[config.mk]
export PLATFORM = asap7
export DESIGN_NAME = nds_sync_rx_fifo
export DESIGN_NICKNAME = d
export VERILOG_FILES = /design/src/rtl/nds_sync_rx_fifo.sv
export SDC_FILE = /design/constraint.sdc
export NUM_CORES = 1
export LEC_CHECK = 0
export BUFFER_PORTS_ARGS = -buffer_cell BUFx2_ASAP7_75t_R
export CAP_MARGIN = 20
export CORE_MARGIN = 2
export CORE_UTILIZATION = 50
export CORNER = WC
export CTS_BUF_LIST = BUFx4_ASAP7_75t_R BUFx8_ASAP7_75t_R
export DETAILED_ROUTE_END_ITERATION = 12
export PLACE_DENSITY = 0.73
export SLEW_MARGIN = 10
export SYNTH_ARGS = -nofsm -noshare
export SYNTH_HDL_FRONTEND = slang
export SYNTH_SLANG_ARGS = --single-unit
export TNS_END_PERCENT = 1
[constraint.sdc]
# times in ps, capacitances in fF
create_clock -name b_clk -period 430 [get_ports b_clk]
set_input_delay 21.5 -clock b_clk [delete_from_list [all_inputs] [get_ports b_clk]]
set_output_delay 21.5 -clock b_clk [all_outputs]
set_load 1 [all_outputs]
[src/rtl/nds_sync_rx_fifo.sv]
// rtl/nds_sync_rx_fifo.sv - receive-side circular FIFO behind the pulse-plus-data synchronizer
//
// Purpose:
//   Buffers each synchronized strobe (in_pulse) and its word (in_data) in a
//   small circular FIFO in the b_clk domain. A consumer drains words through
//   a valid/ready handshake. Pushes that arrive while the FIFO is full and no
//   pop frees a slot are dropped, and a sticky overflow flag records the drop.
//
// Ports:
//   b_clk      in   clock, rising edge
//   b_reset_n  in   asynchronous active-low reset
//   clear      in   synchronous flush of pointers and overflow (highest priority)
//   in_pulse   in   push strobe, one cycle per word
//   in_data    in   word to push (DATA_BIT)
//   out_valid  out  head entry available
//   out_ready  in   consumer accepts the head when out_valid=1
//   out_data   out  head entry (DATA_BIT)
//   count      out  stored entries, 0..DEPTH (ADDR_BIT+1)
//   full       out  count == DEPTH
//   overflow   out  sticky dropped-word flag
//
// Configuration:
//   NDS_SYNC_RX_FIFO_BYPASS_EN - when defined, an empty FIFO forwards in_data
//   to out_data combinationally; if out_ready is also high the word is
//   consumed without being stored. When undefined, latency is exactly 1 cycle.

module nds_sync_rx_fifo #(
  parameter int                  DATA_BIT         = 32,
  parameter int                  ADDR_BIT         = 2,
  parameter logic [DATA_BIT-1:0] RESET_DATA_VALUE = {DATA_BIT{1'b0}}
) (
  input  logic                b_clk,
  input  logic                b_reset_n,
  input  logic                clear,
  input  logic                in_pulse,
  input  logic [DATA_BIT-1:0] in_data,
  output logic                out_valid,
  input  logic                out_ready,
  output logic [DATA_BIT-1:0] out_data,
  output logic [ADDR_BIT:0]   count,
  output logic                full,
  output logic                overflow
);

  localparam int DEPTH = 1 << ADDR_BIT;

  logic [DATA_BIT-1:0] r_mem [DEPTH];
  logic [ADDR_BIT:0]   r_wp;
  logic [ADDR_BIT:0]   r_rp;
  logic                r_overflow;

  logic w_empty;
  logic w_full;
  logic w_fifo_pop;
  logic w_bypass;
  logic w_push;
  logic w_drop;

  // The extra pointer MSB separates full (same slot, different lap) from empty.
  assign w_empty = (r_wp == r_rp);
  assign w_full  = (r_wp[ADDR_BIT-1:0] == r_rp[ADDR_BIT-1:0]) &&
                   (r_wp[ADDR_BIT] != r_rp[ADDR_BIT]);

  // A pop only ever takes a stored entry; a bypassed word never touches rp.
  assign w_fifo_pop = !w_empty && out_ready;

`ifdef NDS_SYNC_RX_FIFO_BYPASS_EN
  assign w_bypass  = w_empty && in_pulse && out_ready && !clear;
  assign out_valid = !w_empty || (in_pulse && !clear);
  assign out_data  = (w_empty && in_pulse && !clear) ? in_data
                                                     : r_mem[r_rp[ADDR_BIT-1:0]];
`else
  assign w_bypass  = 1'b0;
  assign out_valid = !w_empty;
  assign out_data  = r_mem[r_rp[ADDR_BIT-1:0]];
`endif

  // A pop in the same cycle frees the slot, so a full FIFO still accepts.
  assign w_push = in_pulse && (!w_full || w_fifo_pop) && !w_bypass;
  assign w_drop = in_pulse && w_full && !w_fifo_pop;

  always_ff @(posedge b_clk or negedge b_reset_n) begin
    if (!b_reset_n) begin
      r_wp       <= '0;
      r_rp       <= '0;
      r_overflow <= 1'b0;
      for (int i = 0; i < DEPTH; i++) begin
        r_mem[i] <= RESET_DATA_VALUE;
      end
    end else if (clear) begin
      // Memory is left as is; only the pointers define what is stored.
      r_wp       <= '0;
      r_rp       <= '0;
      r_overflow <= 1'b0;
    end else begin
      if (w_push) begin
        r_mem[r_wp[ADDR_BIT-1:0]] <= in_data;
        r_wp                      <= r_wp + 1'b1;
      end
      if (w_fifo_pop) begin
        r_rp <= r_rp + 1'b1;
      end
      if (w_drop) begin
        r_overflow <= 1'b1;
      end
    end
  end

  assign count    = r_wp - r_rp;
  assign full     = w_full;
  assign overflow = r_overflow;

endmodule

Word-level counts from Yosys, hierarchy flattened --
Cells that the tools add are included.
Storage, ports and cells: bits in registers 135, input port bits 37, output and inout bits 38, word-level logic and storage cells 45
Operators by class: add/sub/neg operators 3, order comparisons 3, equal/unequal tests 3, multiplexer cells 12, bitwise gates (word level) 3, reduce and logical (&&, ||, !) cells 14
Operator list (count):
- $bwmux W128 | 1
- $mux W32 | 3
- $bmux W32 S2 | 1
- $demux W32 S2 | 1
- $mux W3 | 4
- $add A3 B1 Y3 const B | 2
- $ge A3 B3 Y1 const B | 2
- $logic_and A1 B1 Y1 | 6
- $not A2 Y3 | 2
- $reduce_bool A2 Y1 | 3
- $eq A3 B3 Y1 | 1
- $logic_not A1 Y1 | 3
- $lt A3 B1 Y1 const B | 1
- $sub A3 B3 Y3 | 1
- $eq A2 B2 Y1 | 1
- $mux W1 | 2
- $reduce_and A2 Y1 | 1
- $logic_or A1 B1 Y1 | 1
- $ne A1 B1 Y1 | 1
- $not A1 Y1 | 1

Depth between registers and ports, before layout --
Gate-level depths: netlist of the first run.
word-level depth 7, mapped depth 7, depth with buffers taken out 4

Worst setup path after synthesis of the first run --
No wires, ideal clock.
kind reg2reg, start point register r_rp[1], end point register r_wp[0], setup time 35.5 ps, arrival 399.9 ps, required time 394.5 ps, slack -5.4 ps, stages on the path, launching flop included 7, buffers on the path 2, clock period less this slack 435.4 ps, cell sequence DFFASRHQNx1 XOR2x2 OR4x1 BUFx3 BUFx6f NAND3x1 AND3x2
Between the ends: longest elaborated chain between the ends 6, elaborated cells between the ends (all ways) 9, classes of those cells eq/ne (2); reduce/logical (7)
Ends and longest elaborated chain:
- start: declaration | RTL line 49 | logic [ADDR_BIT:0] r_rp;
- start signal: assignment | RTL line 101 | r_rp <= r_rp + 1'b1;
- $eq A3 B3 Y1 / $eq A2 B2 Y1 (equally long branches) | RTL line 60, 61
- $logic_not A1 Y1 / $logic_and A1 B1 Y1 (equally long branches) | RTL line 65, 61
- $logic_and A1 B1 Y1 / $logic_not A1 Y1 (equally long branches) | RTL line 65, 79
- $logic_or A1 B1 Y1 * | RTL line 79 | assign w_push = in_pulse && (!w_full || w_fifo_pop) && !w_bypass;
- $logic_and A1 B1 Y1 * | RTL line 79
- $reduce_bool A2 Y1 (no source line) *
- end signal: assignment | RTL line 98 | r_wp <= r_wp + 1'b1;
- end: declaration | RTL line 48 | logic [ADDR_BIT:0] r_wp;
Mark *: on every way between the ends. The rest lies on a longest branch, timed or not. A chain may end at the register's enable or synchronous reset.

Final worst setup path of the first run --
start point register r_rp[1], end point output port out_data[24]
Between the ends: longest elaborated chain between the ends 4
Ends and longest elaborated chain:
- $not A2 Y3 (implied by the code) | RTL line 75 | assign out_data = r_mem[r_rp[ADDR_BIT-1:0]];
- $bmux W32 S2 | RTL line 75
- $mux W32 (implied by the code) (2 in a row) | RTL line 75
- end: declaration | RTL line 39 | output logic [DATA_BIT-1:0] out_data,
Every way passes these cells. The select of a mux whose other input is x is not followed.

==> results of run 1 <==
==> timing repair <==
item / in CTS / in global routing
hold endpoints to repair: 185 / 0
endpoints found under the setup margin: 34 / 166
hold buffers: 108 / 0
pin swaps: 0 / 1
cloned: 1 / 0
setup buffers: 5 / 0
==> synth_stat cells, drive strengths merged, types with 2 or more instances <==
master       n  area [um^2]
AND4         3        0.306
OA211       32         3.73
NAND2       36         3.32
XOR2         3        0.481
AO21       196         17.1
BUF         62         5.80
NOR2        35         3.06
DFFASRHQN  135         51.2
NAND3        2        0.321
XNOR2        3        0.481
AND2         4        0.408
AOI21       33         3.85
INV        104         4.55
AND3       100         8.76
==> per-layer routing <==
layer	wire length (um)	up-vias
M1	-	3037
M2	821	4423
M3	1210	587
M4	310	75
M5	58	0
M6	0	0
M7	0	-
==> cell families (layout without fill, tap and decap cells) <==
kind of cell,after synthesis,in the layout
adder cells (fa/ha/maj),1,1
flip-flops,135,135
AO/OA/AOI/OAI,264,264
other,1,135
AND/OR/NAND/NOR,184,184
XOR/XNOR,6,6
buffers and inverters,166,369
==> area by class of cell <==
| class | count | area share |
|---|---|---|
| Sequential cell | 135 | 0.387 |
| Multi-Input combinational cell | 455 | 0.327 |
| Timing Repair Buffer | 233 | 0.150 |
| Tie cell | 135 | 0.0446 |
| Inverter | 104 | 0.0346 |
| Clock buffer | 25 | 0.0303 |
| Tap cell | 104 | 0.0229 |
| Clock inverter | 7 | 0.00397 |
==> power by group through the flow <==
stage	Sequential (uW)	Combinational, uW	Clock, uW
6_report	395	333	250
5_1_grt	399	352	262
4_1_cts	394	333	252
3_5_place_dp	400	308	0
3_3_place_gp	399	306	0
2_1_floorplan	395	230	0
==> stage by stage <==
stage / instance area (um^2) / worst slack, ps / total power (uW) / TNS [ps] / hold slack [ps]
floorplan: 111 / -1.49 / 625 / -1.49 / -6.75
global placement: 118 / 12.5 / 705 / 0 / 59.4
detailed placement: 118 / 8.52 / 708 / 0 / 59.6
CTS: 132 / -37.3 / 979 / -1253 / 4.32
global route: 132 / -53.3 / 1010 / -3320 / 2.88
finish: 132 / -38.6 / 978 / -1477 / 9.38
==> cell usage in the layout, fill, tap and decap left out, types with 5 or more instances in the layout <==
| cell | count |
|---|---|
| BUFx4 | 5 |
| NOR2x1 | 35 |
| AO21x1 | 196 |
| AND3x1 | 99 |
| BUFx2 | 193 |
| DFFASRHQNx1 | 135 |
| BUFx8 | 21 |
| INVx1 | 103 |
| OA211x2 | 32 |
| BUFx3 | 16 |
| NAND2x1 | 30 |
| BUFx6f | 10 |
| BUFx12f | 7 |
| AOI21x1 | 33 |
| NAND2x2 | 6 |
| TIEHIx1 | 135 |
==> state kept, by name (all words and copies together), names as in the netlist <==
register	count
r_mem	128
r_rp	3
r_wp	3
overflow	1
==> critical path, stage by stage, from the launching register on <==
cell	delay [ps]
DFFASRHQNx1	93
BUFx10	47
BUFx12f	39
NAND2x1	17
OA211x2	58
AO21x1	36
BUFx2	31
==> worst max-delay path by stage <==
stage | cells past startpoint | endpoint
2_1_floorplan | 6 | r_wp[0]
3_3_place_gp | 6 | r_mem[57]
3_5_place_dp | 6 | r_mem[126]
4_1_cts | 6 | out_data[24]
5_1_grt | 6 | out_data[24]
6_report | 6 | out_data[24]
==> out/metrics.csv, run 1 <==
stage,metric,value,unit
outcome,status,"complete, but fails checks",
outcome,violations,negative setup slack,
yosys,synth.lib_cells_used.distinct,28,
critical_path,critPathLaunch,r_rp[1],
floorplanning,core_region_area,202,um^2
global_route,grtUsagem3,0.178,
cells_and_area,diodes,0,
route,viasPerCell,6.78,
clock_network,cts_root_buf,BUFx4,
global_route,grt_pass1_wl,3860,um
place,dpl.cell_count,1052,
power,leakagePower,1.36,uW
critical_path,reg2reg_slack,-8,ps
power,power.net_switching,302,uW
timing,fmax,2130,MHz
timing,finalSetupViolCount,143,
place,gp_congestion,0.561,
yosys,synthArstFlopShare,1.00,
yosys,xor_and_xnor_area_share_after_synthesis,0.00920,
place,hpwl,1500,um
power,max-vdd-ir-drop,2.51,mV
timing,period_minus_ws_final,469,ps
power,power.share.clock,0.256,
route,pre_antenna_drt_iters,5,
route,drc_errors,0,
global_route,overflow,0,
place,io_buffer_count,74,
global_route,gr-usage-m4,0.0278,
timing,setup_repair_after_global_routing_missed_its_margin,yes,
power,cell_internal_pwr,674,uW
floorplanning,die_area,341,um^2
cells_and_area,fin_util,0.656,
global_route,via_count_of_the_first_global_routing_pass,7526,
yosys,syn-cell-area,105,um^2
critical_path,timing.reg2reg.worst_path_depth,7,
critical_path,cp-end-kind,primary output,
yosys,synth-adder-area-share,0.00195,
route,routed-via-count,8122,
critical_path,startpoint_type,register,
timing,finalWorstSetupSlack,-38.6,ps
hold_path,worstHoldPathCells,5,
critical_path,required_time_at_the_worst_slack_endpoint,409,ps
timing,tightestPinTransition,135,ps
floorplanning,dieHeight,18.5,um
timing,timing.clock.skew,7.62,ps
yosys,synth-compound-area-share,0.241,
timing,min_period_over_period,1.09,
clock_network,max-clock-path-buffers,2,
clock_network,cts.clk_slew.worst_paths,23,ps
yosys,postSynthRegisterBits,135,
hold_path,hold-path-endpoint,r_rp[1],
cells_and_area,instances_no_fill,1198,
power,pwr-share-comb,0.340,
timing,final_max_slew_viol_count,0,
route,detailedRoute.firstIterationViolations,210,
critical_path,arrival,447,ps
route,wl_per_cell,2.00,um
critical_path,regToRegStartpoint,r_rp[1],
cells_and_area,post_route_cells_drive_above_1_share,0.291,
global_route,grt.total_usage,0.0865,
clock_network,clock_tree.htree_level_count,4,
cells_and_area,ff_latch_area,51.2,um^2
floorplanning,io-pin-count,75,
floorplanning,floorplan.initialDensity,0.518,
global_route,global_route.usage.m2,0.197,
cells_and_area,flow.area_growth_from_synthesis,26.6,%
power,power_frac_seq,0.404,
timing,report.final.hold_viol_count,0,
clock_network,clock_sink_count,135,
hold_path,hold_path.class,input port to register,
flow_run,timing.max_cap.violations,0,
yosys,synth.yosys.seq_area_share,0.489,
timing,worst_slew_margin_rel,0.580,
global_route,top_usage_layer,M2,
power,powerDensity,7390,mW/mm^2
clock_network,worst_skew_pair_later_pin_latency,115,ps
floorplanning,die_width,18.5,um
floorplanning,placement_rows,52,
cells_and_area,layout.filler_cells,1058,
cells_and_area,nets,1119,
global_route,largest_net_degree_at_the_start_of_global_routing,52,
critical_path,timing_worst_setup_path_type,register to primary output,
clock_network,cts_tree,done,
critical_path,worstPathMaxFanout,32,
route,detail-route-antenna-nets,0,
power,power.switching_fraction,0.309,
yosys,combinational_family_with_the_most_area_after_synthesis,compound AO/OA/AOI/OAI gates,
cells_and_area,multi_input_comb_area,43.3,um^2
critical_path,regToRegEndpoint,r_mem[52],
hold_path,min_from,out_ready,
route,drt_wl_total,2400,um
yosys,yosysWarnings,1,
yosys,syn-mean-instance-area,0.138,um^2
yosys,synth_cells,757,
yosys,synth_simple_gate_area_frac,0.159,
yosys,synth-main-ff-cell,DFFASRHQNx1,
clock_network,numCtsBuffers,17,
No activity file was read; power rests on OpenSTA's default activity.
==> run 2, diff against run 1 <==
- CORE_ASPECT_RATIO: not set -> 1.1
- PLACE_DENSITY: 0.73 -> not set
- PLACE_DENSITY_LB_ADDON: not set -> 0.08
==> run 2 against run 1 <==
Effect of this change: the run still ends with negative setup slack unresolved; combinational power is essentially flat; global-route usage grew 0.46 points; non-clock buffer count shrank 4; sequential share of layout area grew 0.064 points; largest cell class unchanged; highest routed layer unchanged.
==> out/metrics.csv, run 2 (same netlist as run 1, synthesis figures left out) <==
stage,metric,value,unit,change
power,power.net_switching,313,uW,was 302 uW
power,powerDensity,7320,mW/mm^2,was 7390 mW/mm^2
cells_and_area,flow.area_growth_from_synthesis,26.4,%,was 26.6%
place,gp_congestion,0.547,,was 0.561
cells_and_area,post_route_cells_drive_above_1_share,0.285,,was 0.291
critical_path,timing_worst_setup_path_type,register to primary output,,unchanged
timing,tightestPinTransition,162,ps,was 135 ps
cells_and_area,diodes,0,,unchanged
route,drt_wl_total,2550,um,was 2400 um
place,dpl.cell_count,1052,,unchanged
cells_and_area,largest_register_ff_count,128,,unchanged
route,pre_antenna_drt_iters,4,,was 5
cells_and_area,nets,1115,,"was 1,119"
floorplanning,die_width,17.8,um,was 18.5 um
cells_and_area,final_area,132,um^2,about the same
timing,period_minus_ws_final,462,ps,was 469 ps
power,power.share.clock,0.245,,was 0.256
cells_and_area,largest_reg_by_ff_count,r_mem,,unchanged
power,pwr-share-comb,0.347,,was 0.340
clock_network,worst_skew_pair_later_pin_latency,115,ps,about the same
clock_network,numCtsBuffers,17,,unchanged
global_route,overflow,0,,unchanged
floorplanning,floorplan.initialDensity,0.513,,was 0.518
hold_path,hold_path.class,input port to async pin,,was input port to register
flow_run,timing.max_cap.violations,0,,unchanged
place,detailed_place.area,117,um^2,was 118 um^2
clock_network,cts.clk_slew.worst_paths,26,ps,was 23 ps
floorplanning,dieHeight,19.2,um,was 18.5 um
global_route,grt.total_usage,0.0911,,was 0.0865
cells_and_area,final_common_cell,AO21x1,,unchanged
clock_network,cts_tree,done,,unchanged
power,power.switching_fraction,0.323,,was 0.309
global_route,largest_net_degree_at_the_start_of_global_routing,60,,was 52
timing,fmax,2160,MHz,was 2130 MHz
floorplanning,placement_rows,55,,was 52
place,place_worst_setup_slack,-28.0,ps,was 8.52 ps
timing,worst_slew_margin_rel,0.494,,was 0.580
critical_path,required_time_at_the_worst_slack_endpoint,409,ps,about the same
critical_path,cp-end-kind,primary output,,unchanged
power,leakagePower,1.35,uW,was 1.36 uW
place,io_buffer_count,74,,unchanged
floorplanning,die_area,341,um^2,about the same
outcome,status,"complete, but fails checks",,unchanged
power,cell_internal_pwr,654,uW,was 674 uW
power,max-vdd-ir-drop,2.45,mV,was 2.51 mV
route,drc_errors,0,,unchanged
route,viasPerCell,6.81,,was 6.78
timing,timing.clock.skew,7.91,ps,was 7.62 ps
critical_path,worstPathMaxFanout,19,,was 32
global_route,via_count_of_the_first_global_routing_pass,7851,,"was 7,526"
route,detailedRoute.firstIterationViolations,216,,was 210
timing,min_period_over_period,1.07,,was 1.09
route,wirelength_m2,893,um,was 821 um
clock_network,max-clock-path-buffers,2,,unchanged
cells_and_area,instances_no_fill,1200,,"was 1,198"
power,power_frac_seq,0.408,,was 0.404
timing,final_max_slew_viol_count,0,,unchanged
clock_network,cts_root_buf,BUFx4,,unchanged
clock_network,clock_tree.htree_level_count,4,,unchanged
cells_and_area,layout_top_registers,"r_mem (128), r_rp (3), r_wp (3)",,unchanged
timing,finalWorstSetupSlack,-32.2,ps,was -38.6 ps
route,route.m4.wl,244,um,was 310 um
critical_path,arrival,441,ps,was 447 ps
cells_and_area,layout.filler_cells,1107,,"was 1,058"
floorplanning,io-pin-count,75,,unchanged
route,detail-route-antenna-nets,0,,unchanged
route,wl_per_cell,2.12,um,was 2.00 um
timing,report.final.hold_viol_count,0,,unchanged
timing,setup_repair_after_global_routing_missed_its_margin,yes,,unchanged
place,hpwl,1560,um,was 1500 um
outcome,violations,negative setup slack,,unchanged
cells_and_area,fin_util,0.649,,was 0.656
clock_network,clock_sink_count,135,,unchanged
cells_and_area,mostFrequentLayoutCells,"196 x AO21x1, 184 x BUFx2, 135 x DFFASRHQNx1, 135 x TIEHIx1, 103 x INVx1",,"was 196 x AO21x1, 193 x BUFx2, 135 x DFFASRHQNx1, 135 x TIEHIx1, 103 x INVx1"
route,routed-via-count,8168,,"was 8,122"
global_route,grt_pass1_wl,4060,um,was 3860 um
critical_path,startpoint_type,register,,unchanged
route,wl_m3,1340,um,was 1210 um
floorplanning,core_region_area,204,um^2,was 202 um^2
timing,finalSetupViolCount,164,,was 143
==> run 2: cell count changes in the layout (fill, tap and decap cells not counted), sizes merged <==
| cell | change |
|---|---|
| INV | +6 |
| BUF | -10 |
==> run 2: power groups by stage <==
stage	Clock, uW	Combinational, uW	Sequential (uW)
3_3_place_gp	0	301	399
3_5_place_dp	0	303	400
6_report	237	336	395
4_1_cts	238	336	395
2_1_floorplan	0	230	395
5_1_grt	248	354	400
==> run 2: path summary, 6_finish.rpt <==
kind	startpoint	end	slack, ps	cells after the start
worst min-delay path	b_reset_n	r_mem[11]	13	5
worst max-delay path	r_rp[1]	out_data[13]	-32	6
max in group asynchronous	b_reset_n	r_mem[55]	335	5
worst max register to register	r_rp[1]	r_mem[83]	-27	6
worst min register to register	r_mem[109]	r_mem[109]	102	2
min in group b_clk	out_ready	r_rp[1]	14	5
==> run 2: area by class of cell <==
cell class	instances	area [um^2]	share of cell area
clock buffer	19	3.25	0.0246
clock inverter	13	0.962	0.00728
inverter	104	4.59	0.0348
multi-input combinational	455	43.1	0.326
sequential	135	51.2	0.387
tap	110	3.21	0.0243
tie	135	5.90	0.0447
timing repair buffer	229	19.9	0.151
==> run 2: critical path, stage by stage, from the launching register on <==
cell         delay, ps
DFFASRHQNx1         95
BUFx6f              46
BUFx16f             42
NAND2x1             17
OA211x2             54
AO21x1              35
BUFx3               29
==> run 2: repair_timing <==
| action | 4_1_cts | 5_1_grt |
|---|---|---|
| setup buffers | 3 | 0 |
| pin swaps | 6 | 0 |
| cloned | 5 | 0 |
| endpoints found under the hold margin | 193 | 0 |
| hold buffers | 108 | 0 |
| endpoints found under the setup margin | 80 | 165 |
==> run 2: routing by layer <==
metal / part of all wire / global-route usage
M7: 0 / 0
M6: 0 / 0
M5: 0.029 / 0.0233
M4: 0.096 / 0.0217
M3: 0.52 / 0.195
M2: 0.35 / 0.202
==> run 2: through the flow <==
step / power (uW) / hold WS [ps] / TNS (ps)
after global routing: 1000 / 6.92 / -4376
final: 968 / 12.6 / -2742
after detailed placement: 704 / 59.0 / -835
after CTS: 969 / 8.34 / -2216
after floorplan: 625 / -6.75 / -1.49
after global placement: 700 / 57.3 / -550
==> run 3, diff against run 2 <==
- MAX_ROUTING_LAYER: not set -> M5
==> run 3 against run 2 <==
Effect of this change: the run still ends with negative setup slack unresolved; highest routed layer unchanged; sequential share of layout area shrank 0.094 points; power grew 0.52%; count of clock-buffer cells in the layout rose by 1; fmax decreased by 0.42%; combinational power about the same; first-iteration DRC count rose by 2.8%; global-route usage up 2.4 points; sequential cell count did not move; largest power group unchanged.
==> out/metrics.csv, run 3 (same netlist as run 1, synthesis figures left out) <==
stage,metric,value,unit,change
clock_network,cts_tree,done,,unchanged
cells_and_area,flow.area_growth_from_synthesis,26.7,%,was 26.4%
place,hpwl,1550,um,was 1560 um
clock_network,cts_root_buf,BUFx4,,unchanged
clock_network,worst_skew_pair_later_pin_latency,115,ps,about the same
timing,timing.clock.skew,7.26,ps,was 7.91 ps
clock_network,clock_sink_count,135,,unchanged
global_route,overflow,0,,unchanged
route,wl_m3,1280,um,was 1340 um
power,powerDensity,7340,mW/mm^2,was 7320 mW/mm^2
global_route,gr-usage-m4,0.0227,,was 0.0217
power,max-vdd-ir-drop,2.62,mV,was 2.45 mV
critical_path,arrival,443,ps,was 441 ps
critical_path,timing_worst_setup_path_type,register to primary output,,unchanged
route,drc_errors,0,,unchanged
floorplanning,core_region_area,204,um^2,unchanged
timing,fmax,2150,MHz,was 2160 MHz
cells_and_area,mostFrequentLayoutCells,"196 x AO21x1, 183 x BUFx2, 135 x DFFASRHQNx1, 135 x TIEHIx1, 103 x INVx1",,"was 196 x AO21x1, 184 x BUFx2, 135 x DFFASRHQNx1, 135 x TIEHIx1, 103 x INVx1"
floorplanning,floorplan.initialDensity,0.513,,unchanged
cells_and_area,final_area,132,um^2,about the same
cells_and_area,post_route_cells_drive_above_1_share,0.285,,unchanged
place,dpl.cell_count,1052,,unchanged
timing,worst_slew_margin_rel,0.528,,was 0.494
timing,min_period_over_period,1.08,,was 1.07
power,power.share.clock,0.249,,was 0.245
global_route,grt.total_usage,0.115,,was 0.0911
timing,report.final.hold_viol_count,0,,unchanged
flow_run,timing.max_cap.violations,0,,unchanged
critical_path,startpoint_type,register,,unchanged
critical_path,required_time_at_the_worst_slack_endpoint,409,ps,about the same
floorplanning,placement_rows,55,,unchanged
cells_and_area,largest_reg_by_ff_count,r_mem,,unchanged
cells_and_area,layout_top_registers,"r_mem (128), r_rp (3), r_wp (3)",,unchanged
route,detailedRoute.firstIterationViolations,222,,was 216
cells_and_area,largest_register_ff_count,128,,unchanged
timing,setup_tns,-2371,ps,was -2742 ps
timing,tightestPinTransition,151,ps,was 162 ps
timing,finalSetupViolCount,165,,was 164
critical_path,cp-end-kind,primary output,,unchanged
cells_and_area,instances_no_fill,1200,,unchanged
place,gp_congestion,0.619,,was 0.547
power,power_frac_seq,0.406,,was 0.408
floorplanning,dieHeight,19.2,um,unchanged
global_route,grtUsagem3,0.186,,was 0.195
timing,finalWorstSetupSlack,-34.1,ps,was -32.2 ps
power,cell_internal_pwr,660,uW,was 654 uW
global_route,top_usage_layer,M2,,unchanged
critical_path,worstPathMaxFanout,29,,was 19
power,leakagePower,1.37,uW,was 1.35 uW
global_route,largest_net_degree_at_the_start_of_global_routing,58,,was 60
route,routed-via-count,8184,,"was 8,168"
power,power.switching_fraction,0.320,,was 0.323
route,detail-route-antenna-nets,0,,unchanged
timing,setup_repair_after_global_routing_missed_its_margin,yes,,unchanged
route,pre_antenna_drt_iters,4,,unchanged
outcome,violations,negative setup slack,,unchanged
power,power.net_switching,312,uW,was 313 uW
floorplanning,die_width,17.8,um,unchanged
cells_and_area,nets,1115,,unchanged
clock_network,max-clock-path-buffers,2,,unchanged
route,route.m4.wl,268,um,was 244 um
floorplanning,die_area,341,um^2,unchanged
outcome,status,"complete, but fails checks",,unchanged
cells_and_area,final_common_cell,AO21x1,,unchanged
route,wl_per_cell,2.09,um,was 2.12 um
route,drt_wl_total,2500,um,was 2550 um
timing,period_minus_ws_final,464,ps,was 462 ps
cells_and_area,diodes,0,,unchanged
global_route,global_route.usage.m2,0.196,,was 0.202
clock_network,cts.clk_slew.worst_paths,25,ps,was 26 ps
global_route,grt_pass1_wl,3900,um,was 4060 um
floorplanning,io-pin-count,75,,unchanged
global_route,via_count_of_the_first_global_routing_pass,7651,,"was 7,851"
clock_network,numCtsBuffers,17,,unchanged
route,viasPerCell,6.82,,was 6.81
place,detailed_place.area,117,um^2,about the same
place,io_buffer_count,74,,unchanged
timing,final.hold.worst_slack,12.9,ps,was 12.6 ps
route,wirelength_m2,872,um,was 893 um
hold_path,hold_path.class,input port to register,,was input port to async pin
power,pwr-share-comb,0.345,,was 0.347
timing,final_max_slew_viol_count,0,,unchanged
clock_network,clock_tree.htree_level_count,4,,unchanged
-- run 3: cell types whose count changed in the layout (fill, tap and decap cells not counted), sizes merged --
cell	previous run	this run
AND2	4	5
INV	117	116
-- run 3: final timing paths --
| kind | start | end | slack (ps) | depth (start not counted) |
|---|---|---|---|---|
| max reg2reg | r_rp[0] | r_mem[90] | -21 | 6 |
| min reg2reg | r_mem[29] | r_mem[29] | 102 | 2 |
| min in group asynchronous | b_reset_n | r_rp[0] | 20 | 5 |
| max in group asynchronous | b_reset_n | r_mem[54] | 337 | 5 |
| max | r_rp[1] | out_data[8] | -34 | 6 |
| min | out_ready | r_rp[1] | 13 | 5 |
-- run 3: worst max-delay path, stage by stage (launching register included) --
cell and delay [ps]:
DFFASRHQNx1 95, BUFx6f 45, BUFx12f 40, NAND2x1 17, OA211x2 53, AO21x1 36, BUFx2 32
-- run 3: power groups by stage --
stage | combinational, uW | sequential [uW] | clock (uW)
after floorplan | 230 | 395 | 0
after CTS | 334 | 395 | 244
after detailed placement | 303 | 400 | 0
after global placement | 299 | 399 | 0
final | 335 | 395 | 242
after global routing | 353 | 399 | 255
-- run 3: metrics by stage --
step / power, uW / worst slack [ps] / util
after floorplan: 625 / -1.49 / -
after global placement: 698 / -3.62 / 0.576
after detailed placement: 703 / -9.32 / 0.576
after CTS: 972 / -36.5 / 0.649
after global routing: 1010 / -52.3 / 0.650
final: 973 / -34.1 / 0.650
-- run 3: area by class of cell --
class	instances	area [um^2]
well taps	110	3.21
multi-input cells	456	43.3
flip-flops and latches	135	51.2
clock inverters	12	0.919
repair buffers	228	19.9
tie cells	135	5.90
fillers	1113	71.2
clock buffers	20	3.43
inverters	104	4.59
-- run 3: layer usage --
layer  up-vias  share of wire
M4          80           0.11
M1        3030              -
M3         580           0.51
M7           -              0
M6           0              0
M5           0          0.030
M2        4494           0.35
-- run 3: what timing repair did --
item | CTS | global route
pin swaps | 5 | 1
hold buffers | 108 | 0
setup buffers | 3 | 0
endpoints found under the setup margin | 67 | 167
endpoints found under the hold margin | 191 | 0
gates cloned | 4 | 1
